### src/rtl/gray_pkg.sv
// gray_pkg: mode encoding and width-independent Gray/binary conversion helpers.
package gray_pkg;
  typedef enum logic {MODE_G2B = 1'b0, MODE_B2G = 1'b1} mode_e;
  localparam int MAX_W = 64;
  typedef logic [MAX_W-1:0] word_t;
  // Callers zero-extend into word_t; zero upper bits leave the low WIDTH bits exact.
  function automatic word_t g2b(input word_t g);
    word_t b;
    b[MAX_W-1] = g[MAX_W-1];
    for (int i = MAX_W - 2; i >= 0; i--) b[i] = b[i+1] ^ g[i];
    return b;
  endfunction
  function automatic word_t b2g(input word_t b);
    return b ^ (b >> 1);
  endfunction
endpackage

### src/rtl/gray_step_check.sv
// gray_step_check: flags a word pair that differs in more than one bit.
module gray_step_check #(
  parameter int WIDTH = 4
) (
  input  logic [WIDTH-1:0] cur,
  input  logic [WIDTH-1:0] last,
  output logic             multi
);
  logic [WIDTH-1:0] d;
  assign d = cur ^ last;
  // Clearing the lowest set bit leaves something only if two or more bits differ.
  assign multi = |(d & (d - WIDTH'(1)));
endmodule

### src/rtl/gray_codec_pipe.sv
// gray_codec_pipe: two-stage valid/ready Gray<->binary converter with G2B step checking.
module gray_codec_pipe
  import gray_pkg::*;
#(
  parameter int WIDTH = 4,
  parameter int CNT_W = 8
) (
  input  logic             clk,
  input  logic             rst_n,
  input  logic             in_valid,
  output logic             in_ready,
  input  logic [WIDTH-1:0] in_data,
  input  logic             in_mode,
  output logic             out_valid,
  input  logic             out_ready,
  output logic [WIDTH-1:0] out_data,
  output logic             out_mode,
  output logic             out_step_err,
  output logic [CNT_W-1:0] err_cnt
);
  logic             s1_valid, s1_mode, s1_err;
  logic             s2_valid, s2_mode, s2_err;
  logic [WIDTH-1:0] s1_data, s2_data, last, conv;
  logic             last_valid, multi, s2_adv, s1_adv, accept, flag;

  gray_step_check #(.WIDTH(WIDTH)) u_step (
    .cur  (in_data),
    .last (last),
    .multi(multi)
  );

  assign s2_adv   = !s2_valid || out_ready;
  assign s1_adv   = s2_adv || !s1_valid;
  assign in_ready = s1_adv;
  assign accept   = in_valid && in_ready;
  assign flag     = (in_mode == MODE_G2B) && last_valid && multi;
  assign conv     = (s1_mode == MODE_B2G) ? WIDTH'(b2g(word_t'(s1_data)))
                                          : WIDTH'(g2b(word_t'(s1_data)));

  always_ff @(posedge clk or negedge rst_n) begin
    if (!rst_n) begin
      s1_valid   <= 1'b0;
      s1_data    <= '0;
      s1_mode    <= 1'b0;
      s1_err     <= 1'b0;
      last       <= '0;
      last_valid <= 1'b0;
      err_cnt    <= '0;
    end else begin
      if (s1_adv) s1_valid <= in_valid;
      if (accept) begin
        s1_data <= in_data;
        s1_mode <= in_mode;
        s1_err  <= flag;
        // A B2G beat breaks the G2B sequence, so the next G2B beat starts fresh.
        last_valid <= (in_mode == MODE_G2B);
        if (in_mode == MODE_G2B) last <= in_data;
        if (flag && err_cnt != '1) err_cnt <= err_cnt + CNT_W'(1);
      end
    end
  end

  always_ff @(posedge clk or negedge rst_n) begin
    if (!rst_n) begin
      s2_valid <= 1'b0;
      s2_data  <= '0;
      s2_mode  <= 1'b0;
      s2_err   <= 1'b0;
    end else if (s2_adv) begin
      s2_valid <= s1_valid;
      if (s1_valid) begin
        s2_data <= conv;
        s2_mode <= s1_mode;
        s2_err  <= s1_err;
      end
    end
  end

  assign out_valid    = s2_valid;
  assign out_data     = s2_data;
  assign out_mode     = s2_mode;
  assign out_step_err = s2_err;
endmodule

### config.mk
export PLATFORM = ihp-sg13g2
export DESIGN_NAME = gray_codec_pipe
export DESIGN_NICKNAME = d
export VERILOG_FILES = /design/src/rtl/gray_pkg.sv /design/src/rtl/gray_step_check.sv /design/src/rtl/gray_codec_pipe.sv
export SDC_FILE = /design/constraint.sdc
export NUM_CORES = 1
export LEC_CHECK = 0
export BUFFER_PORTS_ARGS = -buffer_cell sg13g2_buf_2
export CAP_MARGIN = 20
export CORE_MARGIN = 22
export CORE_UTILIZATION = 54
export DETAILED_ROUTE_END_ITERATION = 10
export PLACE_DENSITY = 0.78
export REMOVE_ABC_BUFFERS = 1
export SYNTH_ARGS = -nofsm -noshare
export SYNTH_HDL_FRONTEND = slang
export SYNTH_SLANG_ARGS = --single-unit
### constraint.sdc
create_clock -name clk -period 1.2 [get_ports clk]
set_input_delay 0.24 -clock clk [delete_from_list [all_inputs] [get_ports clk]]
set_output_delay 0.24 -clock clk [all_outputs]
set_load 0.02 [all_outputs]
### ihp-sg13g2_excerpts/config.mk
# Excerpt of ihp-sg13g2/config.mk
# The design's config.mk overrides what is set with ?=.
export DONT_USE_CELLS += \
sg13g2_lgcp_1 \
sg13g2_sighold \
sg13g2_slgcp_1 \
sg13g2_dfrbp_2
export MIN_ROUTING_LAYER    ?= Metal2
export MAX_ROUTING_LAYER    ?= Metal5
### ihp-sg13g2_excerpts/tech.lef
# Excerpt of ihp-sg13g2/lef/sg13g2_tech.lef
LAYER Metal2
  TYPE ROUTING ;
  DIRECTION VERTICAL ;
  PITCH 0.48 ;
  WIDTH 0.20 ;
END Metal2
LAYER Metal3
  TYPE ROUTING ;
  DIRECTION HORIZONTAL ;
  PITCH 0.42 ;
  WIDTH 0.20 ;
END Metal3
LAYER Metal4
  TYPE ROUTING ;
  DIRECTION VERTICAL ;
  PITCH 0.48 ;
  WIDTH 0.20 ;
END Metal4
LAYER Metal5
  TYPE ROUTING ;
  DIRECTION HORIZONTAL ;
  PITCH 0.42 ;
  WIDTH 0.20 ;
END Metal5
# Excerpt of ihp-sg13g2/lef/sg13g2_stdcell.lef
SITE CoreSite
  CLASS CORE ;
  SIZE 0.48 BY 3.78 ;
END CoreSite
### ihp-sg13g2_excerpts/setRC.tcl
# Excerpt of ihp-sg13g2/setRC.tcl
# Resistance in kohm and capacitance in pF, per um of wire. Final timing uses extracted values instead.
set_layer_rc -layer Metal2 -resistance 2.53519E-03 -capacitance 1.69121E-04
set_layer_rc -layer Metal3 -resistance 1.54329E-03 -capacitance 1.82832E-04
set_layer_rc -layer Metal4 -resistance 6.31424E-04 -capacitance 1.66454E-04
set_layer_rc -layer Metal5 -resistance 6.84051E-04 -capacitance 8.57431E-05
set_wire_rc -signal -resistance 2.07259E-03 -capacitance 1.73072E-04
set_wire_rc -clock -resistance 2.48603E-03 -capacitance 1.44812E-04
### ihp-sg13g2_excerpts/cells.lib
/* An excerpt, not the whole library; the values are those that the flow read. Cells: for some kinds
   of gate, the type with the most instances after synthesis of the first run. It also covers part
   of the worst setup path after layout of the first run. Some of that path's arcs have their delay
   table, in full. Of an arc's conditions, only those that set its delay on the path are kept.
   Further tables are examples, with their first few index points only. Everything else is left out.
   */
/* ihp-sg13g2/lib/sg13g2_stdcell_typ_1p20V_25C.lib */
library (sg13g2_stdcell_typ_1p20V_25C) {
  delay_model : table_lookup;
  capacitive_load_unit (1,pf);
  leakage_power_unit : "1pW";
  time_unit : "1ns";
  voltage_unit : "1V";
  input_threshold_pct_fall : 50;
  input_threshold_pct_rise : 50;
  nom_temperature : 25;
  nom_voltage : 1.2;
  output_threshold_pct_fall : 50;
  output_threshold_pct_rise : 50;
  slew_lower_threshold_pct_fall : 20;
  slew_lower_threshold_pct_rise : 20;
  slew_upper_threshold_pct_fall : 80;
  slew_upper_threshold_pct_rise : 80;
  operating_conditions (sg13g2_stdcell_typ_1p20V_25C) {
    process : 1;
    temperature : 25;
    voltage : 1.2;
  }
  power_lut_template (POWER_7x7ds1) {
    variable_1 : input_transition_time;
    variable_2 : total_output_net_capacitance;
  }
  lu_table_template (TIMING_DELAY_7x7ds1) {
    variable_1 : input_net_transition;
    variable_2 : total_output_net_capacitance;
  }
  power_lut_template (passive_POWER_7x1ds1) {
    variable_1 : input_transition_time;
  }
  cell (sg13g2_a221oi_1) {
    area : 14.5152;
    pin (Y) {
      direction : "output";
      function : "!((A1*A2)+(B1*B2)+C1)";
      timing () {
        related_pin : "A2";
        timing_sense : negative_unate;
        timing_type : combinational;
        when : "(A1 * B1 * !B2 * !C1)";
        cell_rise (TIMING_DELAY_7x7ds1) {
          index_1 ("0.0186, 0.0966, 0.174, 0.3294, 0.6408, 1.263, 2.5074");
          index_2 ("0.001, 0.0234, 0.039, 0.0648, 0.108, 0.18, 0.3");
          values ( \
            "0.118621, 0.318279, 0.455509, 0.682144, 1.06126, 1.69295, 2.74547", \
            "0.148888, 0.349803, 0.48724, 0.714417, 1.09371, 1.72585, 2.77782", \
            "0.16945, 0.373222, 0.510878, 0.738071, 1.11769, 1.74922, 2.80309", \
            "0.200227, 0.415539, 0.554807, 0.782205, 1.16219, 1.79458, 2.84683", \
            "0.241427, 0.486626, 0.633852, 0.867223, 1.24912, 1.88153, 2.93511", \
            "0.2868, 0.592015, 0.759565, 1.01333, 1.41199, 2.05194, 3.10514", \
            "0.339234, 0.742133, 0.949066, 1.24206, 1.68704, 2.36914, 3.44898" \
          );
        }
      }
    }
    pin (A1) {
      direction : "input";
      capacitance : 0.00296655;
      rise_capacitance : 0.00294125;
      fall_capacitance : 0.00299185;
    }
    pin (A2) {
      direction : "input";
      capacitance : 0.00300247;
      rise_capacitance : 0.00305076;
      fall_capacitance : 0.00295419;
    }
    pin (B1) {
      direction : "input";
      capacitance : 0.00292453;
      rise_capacitance : 0.00291621;
      fall_capacitance : 0.00293285;
    }
    pin (B2) {
      direction : "input";
      capacitance : 0.00302059;
      rise_capacitance : 0.00308525;
      fall_capacitance : 0.00295594;
    }
    pin (C1) {
      direction : "input";
      capacitance : 0.0028559;
      rise_capacitance : 0.00293337;
      fall_capacitance : 0.00277843;
    }
  }
  cell (sg13g2_dfrbpq_1) {
    area : 48.9888;
    cell_leakage_power : 510.516;
    pin (Q) {
      direction : "output";
      function : "IQ";
    }
    pin (CLK) {
      direction : "input";
      capacitance : 0.00276968;
      rise_capacitance : 0.00296935;
      fall_capacitance : 0.00253673;
      internal_power () {
        rise_power (passive_POWER_7x1ds1) {
          index_1 ("0.0186, 0.0966");
          values ( \
            "0.0110468, 0.0106605" \
          );
        }
      }
    }
    pin (D) {
      direction : "input";
      capacitance : 0.00141962;
      rise_capacitance : 0.00140953;
      fall_capacitance : 0.00142972;
    }
    pin (RESET_B) {
      direction : "input";
      capacitance : 0.00508666;
      rise_capacitance : 0.00509659;
      fall_capacitance : 0.00507838;
    }
    ff (IQ,IQN) {
      clear : "RESET_B'";
      clocked_on : "CLK";
      next_state : "D";
    }
  }
  cell (sg13g2_mux2_1) {
    area : 18.144;
    cell_leakage_power : 246.339;
    pin (X) {
      direction : "output";
      function : "(!S*A0)+(S*A1)";
      internal_power () {
        related_pin : "S";
        rise_power (POWER_7x7ds1) {
          index_1 ("0.0186, 0.0966, 0.174");
          index_2 ("0.001, 0.0234, 0.039");
          values ( \
            "0.00907677, 0.00945737, 0.00948487", \
            "0.00898543, 0.00934673, 0.00940513", \
            "0.00895423, 0.00924473, 0.00930633" \
          );
        }
      }
    }
    pin (A0) {
      direction : "input";
      capacitance : 0.00278055;
      rise_capacitance : 0.00282301;
      fall_capacitance : 0.00273808;
    }
    pin (A1) {
      direction : "input";
      capacitance : 0.00288461;
      rise_capacitance : 0.0029269;
      fall_capacitance : 0.00284232;
    }
    pin (S) {
      direction : "input";
      capacitance : 0.00505031;
      rise_capacitance : 0.00509659;
      fall_capacitance : 0.00500403;
    }
  }
  cell (sg13g2_nand2_1) {
    area : 7.2576;
    cell_leakage_power : 81.2456;
    pin (Y) {
      direction : "output";
      function : "!(A*B)";
    }
    pin (A) {
      direction : "input";
      capacitance : 0.00288593;
      rise_capacitance : 0.00292764;
      fall_capacitance : 0.00284422;
    }
    pin (B) {
      direction : "input";
      capacitance : 0.00297812;
      rise_capacitance : 0.00309603;
      fall_capacitance : 0.0028602;
    }
  }
  cell (sg13g2_nand4_1) {
    area : 10.8864;
    pin (Y) {
      direction : "output";
      function : "!(A*B*C*D)";
      timing () {
        related_pin : "D";
        timing_sense : negative_unate;
        timing_type : combinational;
        cell_fall (TIMING_DELAY_7x7ds1) {
          index_1 ("0.0186, 0.0966, 0.174, 0.3294, 0.6408, 1.263, 2.5074");
          index_2 ("0.001, 0.0234, 0.039, 0.0648, 0.108, 0.18, 0.3");
          values ( \
            "0.0829563, 0.26089, 0.383439, 0.585524, 0.924268, 1.4886, 2.429", \
            "0.108794, 0.289985, 0.412895, 0.615797, 0.954387, 1.51909, 2.45905", \
            "0.1265, 0.313436, 0.436884, 0.639755, 0.978807, 1.54337, 2.48389", \
            "0.15249, 0.354015, 0.480567, 0.684932, 1.02435, 1.58912, 2.53059", \
            "0.187634, 0.422377, 0.557601, 0.77073, 1.11463, 1.68012, 2.62139", \
            "0.228723, 0.531543, 0.685669, 0.918641, 1.28188, 1.86062, 2.80524", \
            "0.284925, 0.693449, 0.885356, 1.15815, 1.56272, 2.18255, 3.1595" \
          );
        }
      }
    }
    pin (A) {
      direction : "input";
      capacitance : 0.00287103;
      rise_capacitance : 0.00290247;
      fall_capacitance : 0.00283958;
    }
    pin (B) {
      direction : "input";
      capacitance : 0.00301034;
      rise_capacitance : 0.00310698;
      fall_capacitance : 0.00291369;
    }
    pin (C) {
      direction : "input";
      capacitance : 0.00302907;
      rise_capacitance : 0.00313842;
      fall_capacitance : 0.00291972;
    }
    pin (D) {
      direction : "input";
      capacitance : 0.00299934;
      rise_capacitance : 0.00312127;
      fall_capacitance : 0.00287742;
    }
  }
  cell (sg13g2_xnor2_1) {
    area : 14.5152;
    cell_leakage_power : 194.767;
    pin (Y) {
      direction : "output";
      function : "!(A^B)";
    }
    pin (A) {
      direction : "input";
      capacitance : 0.00562179;
      rise_capacitance : 0.00565498;
      fall_capacitance : 0.0055886;
    }
    pin (B) {
      direction : "input";
      capacitance : 0.00508831;
      rise_capacitance : 0.00510961;
      fall_capacitance : 0.00506701;
    }
  }
  cell (sg13g2_xor2_1) {
    area : 14.5152;
    pin (X) {
      direction : "output";
      function : "(A^B)";
      timing () {
        related_pin : "B";
        timing_sense : positive_unate;
        timing_type : combinational;
        when : "!A";
        cell_rise (TIMING_DELAY_7x7ds1) {
          index_1 ("0.0186, 0.0966, 0.174, 0.3294, 0.6408, 1.263, 2.5074");
          index_2 ("0.001, 0.0234, 0.039, 0.0648, 0.108, 0.18, 0.3");
          values ( \
            "0.0748588, 0.203347, 0.292217, 0.440351, 0.688996, 1.10486, 1.79748", \
            "0.106176, 0.236836, 0.326459, 0.474968, 0.723575, 1.1395, 1.83238", \
            "0.127468, 0.258204, 0.347816, 0.496313, 0.745252, 1.16054, 1.85355", \
            "0.158904, 0.289961, 0.379787, 0.528071, 0.776976, 1.1926, 1.8856", \
            "0.203132, 0.33678, 0.426962, 0.574869, 0.823816, 1.23898, 1.93141", \
            "0.26273, 0.40308, 0.493507, 0.641577, 0.890709, 1.30495, 1.99694", \
            "0.338786, 0.497061, 0.586137, 0.734581, 0.983348, 1.39776, 2.08997" \
          );
        }
      }
    }
    pin (A) {
      direction : "input";
      capacitance : 0.00574527;
      rise_capacitance : 0.00581365;
      fall_capacitance : 0.00567688;
    }
    pin (B) {
      direction : "input";
      capacitance : 0.00513561;
      rise_capacitance : 0.00521677;
      fall_capacitance : 0.00505445;
    }
  }
}
Cells and area after synthesis of the first run, for the excerpt's cell types
{"cell": "dfrbpq_1", "count": 27, "total_area_um2": 1322.7}
{"cell": "mux2_1", "count": 12, "total_area_um2": 217.7}
{"cell": "nand2_1", "count": 11, "total_area_um2": 79.8}
{"cell": "xnor2_1", "count": 9, "total_area_um2": 130.6}
{"cell": "xor2_1", "count": 6, "total_area_um2": 87.1}
{"cell": "nand4_1", "count": 3, "total_area_um2": 32.7}
{"cell": "a221oi_1", "count": 1, "total_area_um2": 14.5}
{"cell": "types not in the excerpt (13)", "count": 29, "total_area_um2": 268.5}
{"cell": "total", "count": 98, "total_area_um2": 2153.7}

Worst setup path after layout of the first run, arc by arc
Loads are pin plus wire capacitance. Wire resistance can move a delay away from a plain table lookup.
{"block": "layout_launch", "path_kind": "flip-flop to flip-flop", "launch_clk_at_ns": 0.1985}
{"cell": "dfrbpq_1", "arc": "CLK to Q", "edge_in_out": "rise to rise", "input_wire_delay_ns": 0.0000, "input_transition_ns": 0.0709, "fanout": 2, "load_cap_pF": 0.0102, "arc_delay_ns": 0.2085, "t_out_ns": 0.4070}
{"cell": "xor2_1", "arc": "B to X", "edge_in_out": "rise to rise", "input_wire_delay_ns": 0.0001, "input_transition_ns": 0.0509, "fanout": 2, "load_cap_pF": 0.0097, "arc_delay_ns": 0.1379, "t_out_ns": 0.5450}
{"cell": "nand2_1", "arc": "B to Y", "edge_in_out": "rise to fall", "input_wire_delay_ns": 0.0002, "input_transition_ns": 0.1049, "fanout": 1, "load_cap_pF": 0.0036, "arc_delay_ns": 0.0739, "t_out_ns": 0.6190}
{"cell": "a221oi_1", "arc": "A2 to Y", "edge_in_out": "fall to rise", "input_wire_delay_ns": 0.0000, "input_transition_ns": 0.0481, "fanout": 1, "load_cap_pF": 0.0053, "arc_delay_ns": 0.1685, "t_out_ns": 0.7876}
{"cell": "buf_2", "arc": "A to X", "edge_in_out": "rise to rise", "input_wire_delay_ns": 0.0001, "input_transition_ns": 0.1335, "fanout": 8, "load_cap_pF": 0.0297, "arc_delay_ns": 0.1500, "t_out_ns": 0.9376}
{"cell": "nand4_1", "arc": "D to Y", "edge_in_out": "rise to fall", "input_wire_delay_ns": 0.0004, "input_transition_ns": 0.0722, "fanout": 1, "load_cap_pF": 0.0064, "arc_delay_ns": 0.1441, "t_out_ns": 1.0820}
{"cell": "xnor2_1", "arc": "B to Y", "edge_in_out": "fall to fall", "input_wire_delay_ns": 0.0000, "input_transition_ns": 0.1103, "fanout": 1, "load_cap_pF": 0.0017, "arc_delay_ns": 0.1105, "t_out_ns": 1.1926}
{"block": "layout_path_end", "t_arrival_ns": 1.1926, "required_time_ns": 1.2946, "setup_slack_ns": 0.1020}

==> results of run 1 <==
[path summary, 6_finish.rpt]
kind	cells past startpoint	to	slack (ns)
worst max-delay path	6	err_cnt[3]$_DFFE_PN0P_	0.10
worst min-delay path	2	s1_valid$_DFFE_PN0P_	0.21
worst max register to register	6	err_cnt[3]$_DFFE_PN0P_	0.10
worst min register to register	2	out_data[1]$_DFFE_PN0P_	0.29
max in group asynchronous	2	out_data[3]$_DFFE_PN0P_	0.67
min in group asynchronous	1	err_cnt[1]$_DFFE_PN0P_	0.24
[per-stage QoR]
step	power, mW	worst slack (ns)
after CTS	2.15	0.0777
after global routing	2.22	0.0131
after detailed placement	1.91	-0.00688
after floorplan	1.74	-0.0309
final	2.13	0.102
after global placement	1.89	0.0285
[power breakdown]
part           internal (mW)  switching [mW]
sequential              1.42          0.0690
combinational          0.187           0.201
clock                 0.0864           0.170
[sequential cells by signal, summed over array words and instances (netlist names)]
name / count
s1_err: 1
s1_valid: 1
out_step_err: 1
last: 4
out_valid: 1
s1_mode: 1
last_valid: 1
out_mode: 1
out_data: 4
s1_data: 4
err_cnt: 8
[logic make-up after synthesis]
kind of cell | Yosys count
AO/OA/AOI/OAI | 5
flip-flops | 27
XOR/XNOR | 15
AND/OR/NAND/NOR | 35
buffers and inverters | 4
multiplexers | 12
[area by class of cell]
type | instances | area, µm² | area share
clock inverter | 1 | 5.44 | 0.00219
inverter | 1 | 5.44 | 0.00219
sequential | 27 | 1320 | 0.532
multi-input combinational | 67 | 800 | 0.322
clock buffer | 5 | 45.4 | 0.0182
timing repair buffer | 35 | 307 | 0.123
[cell usage in the layout (no fill, tap or decap), types with 2 or more instances in the layout]
cell type	n
dfrbpq_1	27
nand4_1	3
mux2_1	12
xor2_1	6
nor2_1	3
and2_1	2
xnor2_1	9
buf_1	9
inv_1	2
buf_2	30
nand3_1	6
o21ai_1	3
nand2_1	11
nand2b_1	6
[layer usage]
| metal | wire length (µm) | track usage | up-vias |
|---|---|---|---|
| Metal1 | - | - | 431 |
| Metal5 | 0 | 0 | - |
| Metal3 | 1320 | 0.0627 | 4 |
| Metal4 | 16 | 0 | 0 |
| Metal2 | 1890 | 0.121 | 329 |
==> flow_summary.toml, run 1 <==
[finish]
post-route-cell-area_um2 = 2490
postLayoutCoreUtil = 0.654
syn2layout_area_growth_pct = 15.4
fin_cells = 136
n_fill_cell = 194
post_route_cells_drive_above_1_share = 0.228
num_antenna_cells = 0
numnets_final = 146

[logic_synthesis]
synth_warn = 1
yosys.cell_count.top_type = "dfrbpq_1"
synth.mux.area_fraction = 0.101
postSynthCellCount = 98
ys_seq_elements = 27
postSynth.topFlopCell = "dfrbpq_1"
synth_largest_area_cell = "dfrbpq_1"
synth_top_cells_by_area = "dfrbpq_1 (61%), mux2_1 (10%), xnor2_1 (6.1%)"
synth_seq_area_share = 0.614
synth_top_area_frac = 0.614
synth_comb_area_leader = "simple AND/OR/NAND/NOR gates"
synthTopCellsByCount = "dfrbpq_1 (27), mux2_1 (12), nand2_1 (11)"
synth-xor-area-share = 0.101
post_synth_instance_area_um2 = 2150
synth_simple_gate_area_frac = 0.144
synth.lib_cells_used.distinct = 20
syn_avg_cell_area_um2 = 22.0
synth_compound_area_frac = 0.0253

[cts]
cts_buffer_depth = 2
path_clk_slew_ns = 0.07
cts.hold.buffers_added = 0
cts.sink_count = 27
number_of_buffers_added_by_the_clock_tree_synthesis_step = 5
cts_repair_resize_count = 0
cts_tree = "built"
cts_root_buf = "buf_2"
ctsHtreeMaxLevel = 2
postCtsSetupBuffers = 0
clk_latency_ns = 0.20

[timing]
final-hold-violation-count = 0
drv_fanout = 0
final-setup-viol-count = 0
fin_crit_sh = 0.915
fin_worst_hold_slack_ns = 0.213
worstMarginPinSlew_ns = 0.229
worst_clock_skew_ns = 0.00321
worst_slew_margin_rel = 0.909
fin_tns_setup_ns = 0
final.min_clock_period_ns = 1.10
timing.final.max_slew_violations = 0
rsz0062_at_grt = "false"
achievable-frequency_ghz = 0.911

[floorplan]
starting_density_of_the_core = 0.566
chipHeight_um = 107
placement_rows = 16
core_area_um2 = 3800
tapcell.inserted = 0
dieWidth_um = 107
io_pins = 25
die_area_um2 = 11500

[power]
worst_ir_drop_vdd_v = 0.00594
power.leakage_nw = 93.5
pd_cells_nw_per_um2 = 857

[setup_path]
cp_max_fo = 8
cp_top_family = "XOR/XNOR gates"
worst_setup_path_start_kind = "flip-flop"
critical_path.endpoint_type = "flip-flop"
cp_num_buf_inv = 1
startpoint = "last[2]$_DFFE_PN0P_"
path_cells = "xor2_1, nand2_1, a221oi_1, buf_2, nand4_1, xnor2_1"
crit_slowest_cell = "dfrbpq_1"
r2r_start = "last[2]$_DFFE_PN0P_"
crit_type = "reg -> reg"
critical_path.max_stage_delay_ns = 0.21
worst-endpoint-arrival_ns = 1.19
critPathRequiredTime_ns = 1.29

[status]
status = "complete, no violations"

[placed_design]
placed_cells = 129
detailed_place.area_um2 = 2420
post-dp-hpwl_um = 2630
globalplace.congestion = 0.490
port_buffer_count = 24

[routing]
count_of_routing_violations_after_the_opening_detailed_route_iteration = 31
ant_nets = 0
finalWirelength_um = 3220
drt_first_pass_iters = 4
route.detailed.wl_per_inst_um = 23.7
dr_total_vias = 764
route.detailed.vias_per_inst = 5.62
drt_drc_violations_left = 0

[job]
timing.max_cap.violations = 0

[global_routing]
grt_pass1_vias = 807
grt_first_pass_wirelength_um = 5180
initial_antenna_violation_count = 0
grt_start_max_net_pins = 9
grt_use_total = 0.0439
grt_overflow = 0

[worst_hold_path]
kind_of_path_behind_the_tightest_hold_check = "in -> reg"
min_from = "in_valid"
Power figures use the tool's default switching activity.
==> run 2, diff against run 1 <==
Settings changed: MAX_ROUTING_LAYER set to Metal4.
==> flow_summary.toml, run 2 (synthesized netlist as in run 1, its figures left out) <==
[status]
status = "complete, no violations"

[routing]
ant_nets = 0
dr_total_vias = 763
drt_first_pass_iters = 4
count_of_routing_violations_after_the_opening_detailed_route_iteration = 38
finalWirelength_um = 3220
route.detailed.vias_per_inst = 5.61
route.detailed.wl_per_inst_um = 23.7
drt_drc_violations_left = 0

[setup_path]
critPathRequiredTime_ns = 1.30
critical_path.endpoint_type = "flip-flop"
worst_setup_path_start_kind = "flip-flop"
worst-endpoint-arrival_ns = 1.20
cp_max_fo = 8
crit_type = "reg -> reg"

[cts]
cts_repair_resize_count = 0
number_of_buffers_added_by_the_clock_tree_synthesis_step = 5
path_clk_slew_ns = 0.07
cts_root_buf = "buf_2"
ctsHtreeMaxLevel = 2
cts.sink_count = 27
clk_latency_ns = 0.20
cts_buffer_depth = 2
cts_tree = "built"

[finish]
num_antenna_cells = 0
post-route-cell-area_um2 = 2490
largest_register_ff_count = 8
post_route_cells_drive_above_1_share = 0.228
numnets_final = 146
fin_cells = 136
syn2layout_area_growth_pct = 15.4
layout_common_cells = "buf_2 (30), dfrbpq_1 (27), mux2_1 (12)"
layout.cells.most_common = "buf_2"
register_ranked_first_by_flip_flop_count = "err_cnt"

[floorplan]
die_area_um2 = 11500
core_area_um2 = 3800
chipHeight_um = 107
io_pins = 25
placement_rows = 16
tapcell.inserted = 0
dieWidth_um = 107
starting_density_of_the_core = 0.566

[placed_design]
detailed_place.area_um2 = 2420
globalplace.congestion = 0.606
placed_cells = 129
port_buffer_count = 24
place_worst_setup_slack_ns = -0.00688
post-dp-hpwl_um = 2630

[global_routing]
initial_antenna_violation_count = 0
grt_start_max_net_pins = 9
grt_overflow = 0
grt_use_total = 0.0616
grt_first_pass_wirelength_um = 5220
grt_pass1_vias = 804

[worst_hold_path]
kind_of_path_behind_the_tightest_hold_check = "in -> reg"

[job]
timing.max_cap.violations = 0

[timing]
final.min_clock_period_ns = 1.10
final-setup-viol-count = 0
achievable-frequency_ghz = 0.906
postLayoutSetupSlackWorst_ns = 0.0967
final-hold-violation-count = 0
fin_crit_sh = 0.919
worstMarginPinSlew_ns = 0.229
worst_slew_margin_rel = 0.909
timing.final.max_slew_violations = 0
rsz0062_at_grt = "false"
worst_clock_skew_ns = 0.00335
drv_fanout = 0
fin_worst_hold_slack_ns = 0.215

[power]
worst_ir_drop_vdd_v = 0.00593
pd_cells_nw_per_um2 = 857
power_mw = 2.13
power.leakage_nw = 93.5
-- run 2: cell counts in the layout (fill, tap and decap cells not counted) --
Identical to the previous run, type by type.
-- run 2: worst max-delay path, cell delays in order, from the launching register on --
cell	delay, ns
dfrbpq_1	0.21
xor2_1	0.14
nand2_1	0.07
a221oi_1	0.17
buf_2	0.15
nand4_1	0.14
xnor2_1	0.11
-- run 2: where the power goes --
part | internal (mW) | switching [mW]
Clock | 0.0864 | 0.170
Sequential | 1.42 | 0.0690
Combinational | 0.187 | 0.200
-- run 2: final timing paths --
path	from	slack, ns	to	cells past startpoint
worst max-delay path	last[2]$_DFFE_PN0P_	0.1	err_cnt[3]$_DFFE_PN0P_	6
worst min-delay path	in_valid	0.22	s1_valid$_DFFE_PN0P_	2
worst max register to register	last[2]$_DFFE_PN0P_	0.1	err_cnt[3]$_DFFE_PN0P_	6
worst min register to register	out_data[0]$_DFFE_PN0P_	0.29	out_data[0]$_DFFE_PN0P_	2
max in group asynchronous	rst_n	0.67	out_data[3]$_DFFE_PN0P_	2
min in group asynchronous	rst_n	0.24	err_cnt[1]$_DFFE_PN0P_	1
-- run 2: layout make-up --
cell class	count	area [µm²]
clock buffers	5	45.4
clock inverters	1	5.44
multi-input cells	67	800
fillers	194	1320
flip-flops and latches	27	1320
repair buffers	35	307
inverters	1	5.44
-- run 2: layer usage --
metal   up-vias  routed length (µm)  track usage  share of wire
Metal2      328                1890        0.122           0.59
Metal4        0                  15            0         0.0047
Metal1      431                   -            -              -
Metal5        -                   0            -              0
Metal3        4                1310       0.0623           0.41
-- run 2: through the flow --
stage,TNS (ns),util
2_1_floorplan,-0.0618,-
3_3_place_gp,0,0.636
3_5_place_dp,-0.00720,0.636
4_1_cts,0,0.650
5_1_grt,0,0.654
6_report,0,0.654
-- run 2: what timing repair did --
item,in CTS,in global routing
hold buffers,0,0
setup endpoints to repair,0,3
setup buffers,0,1
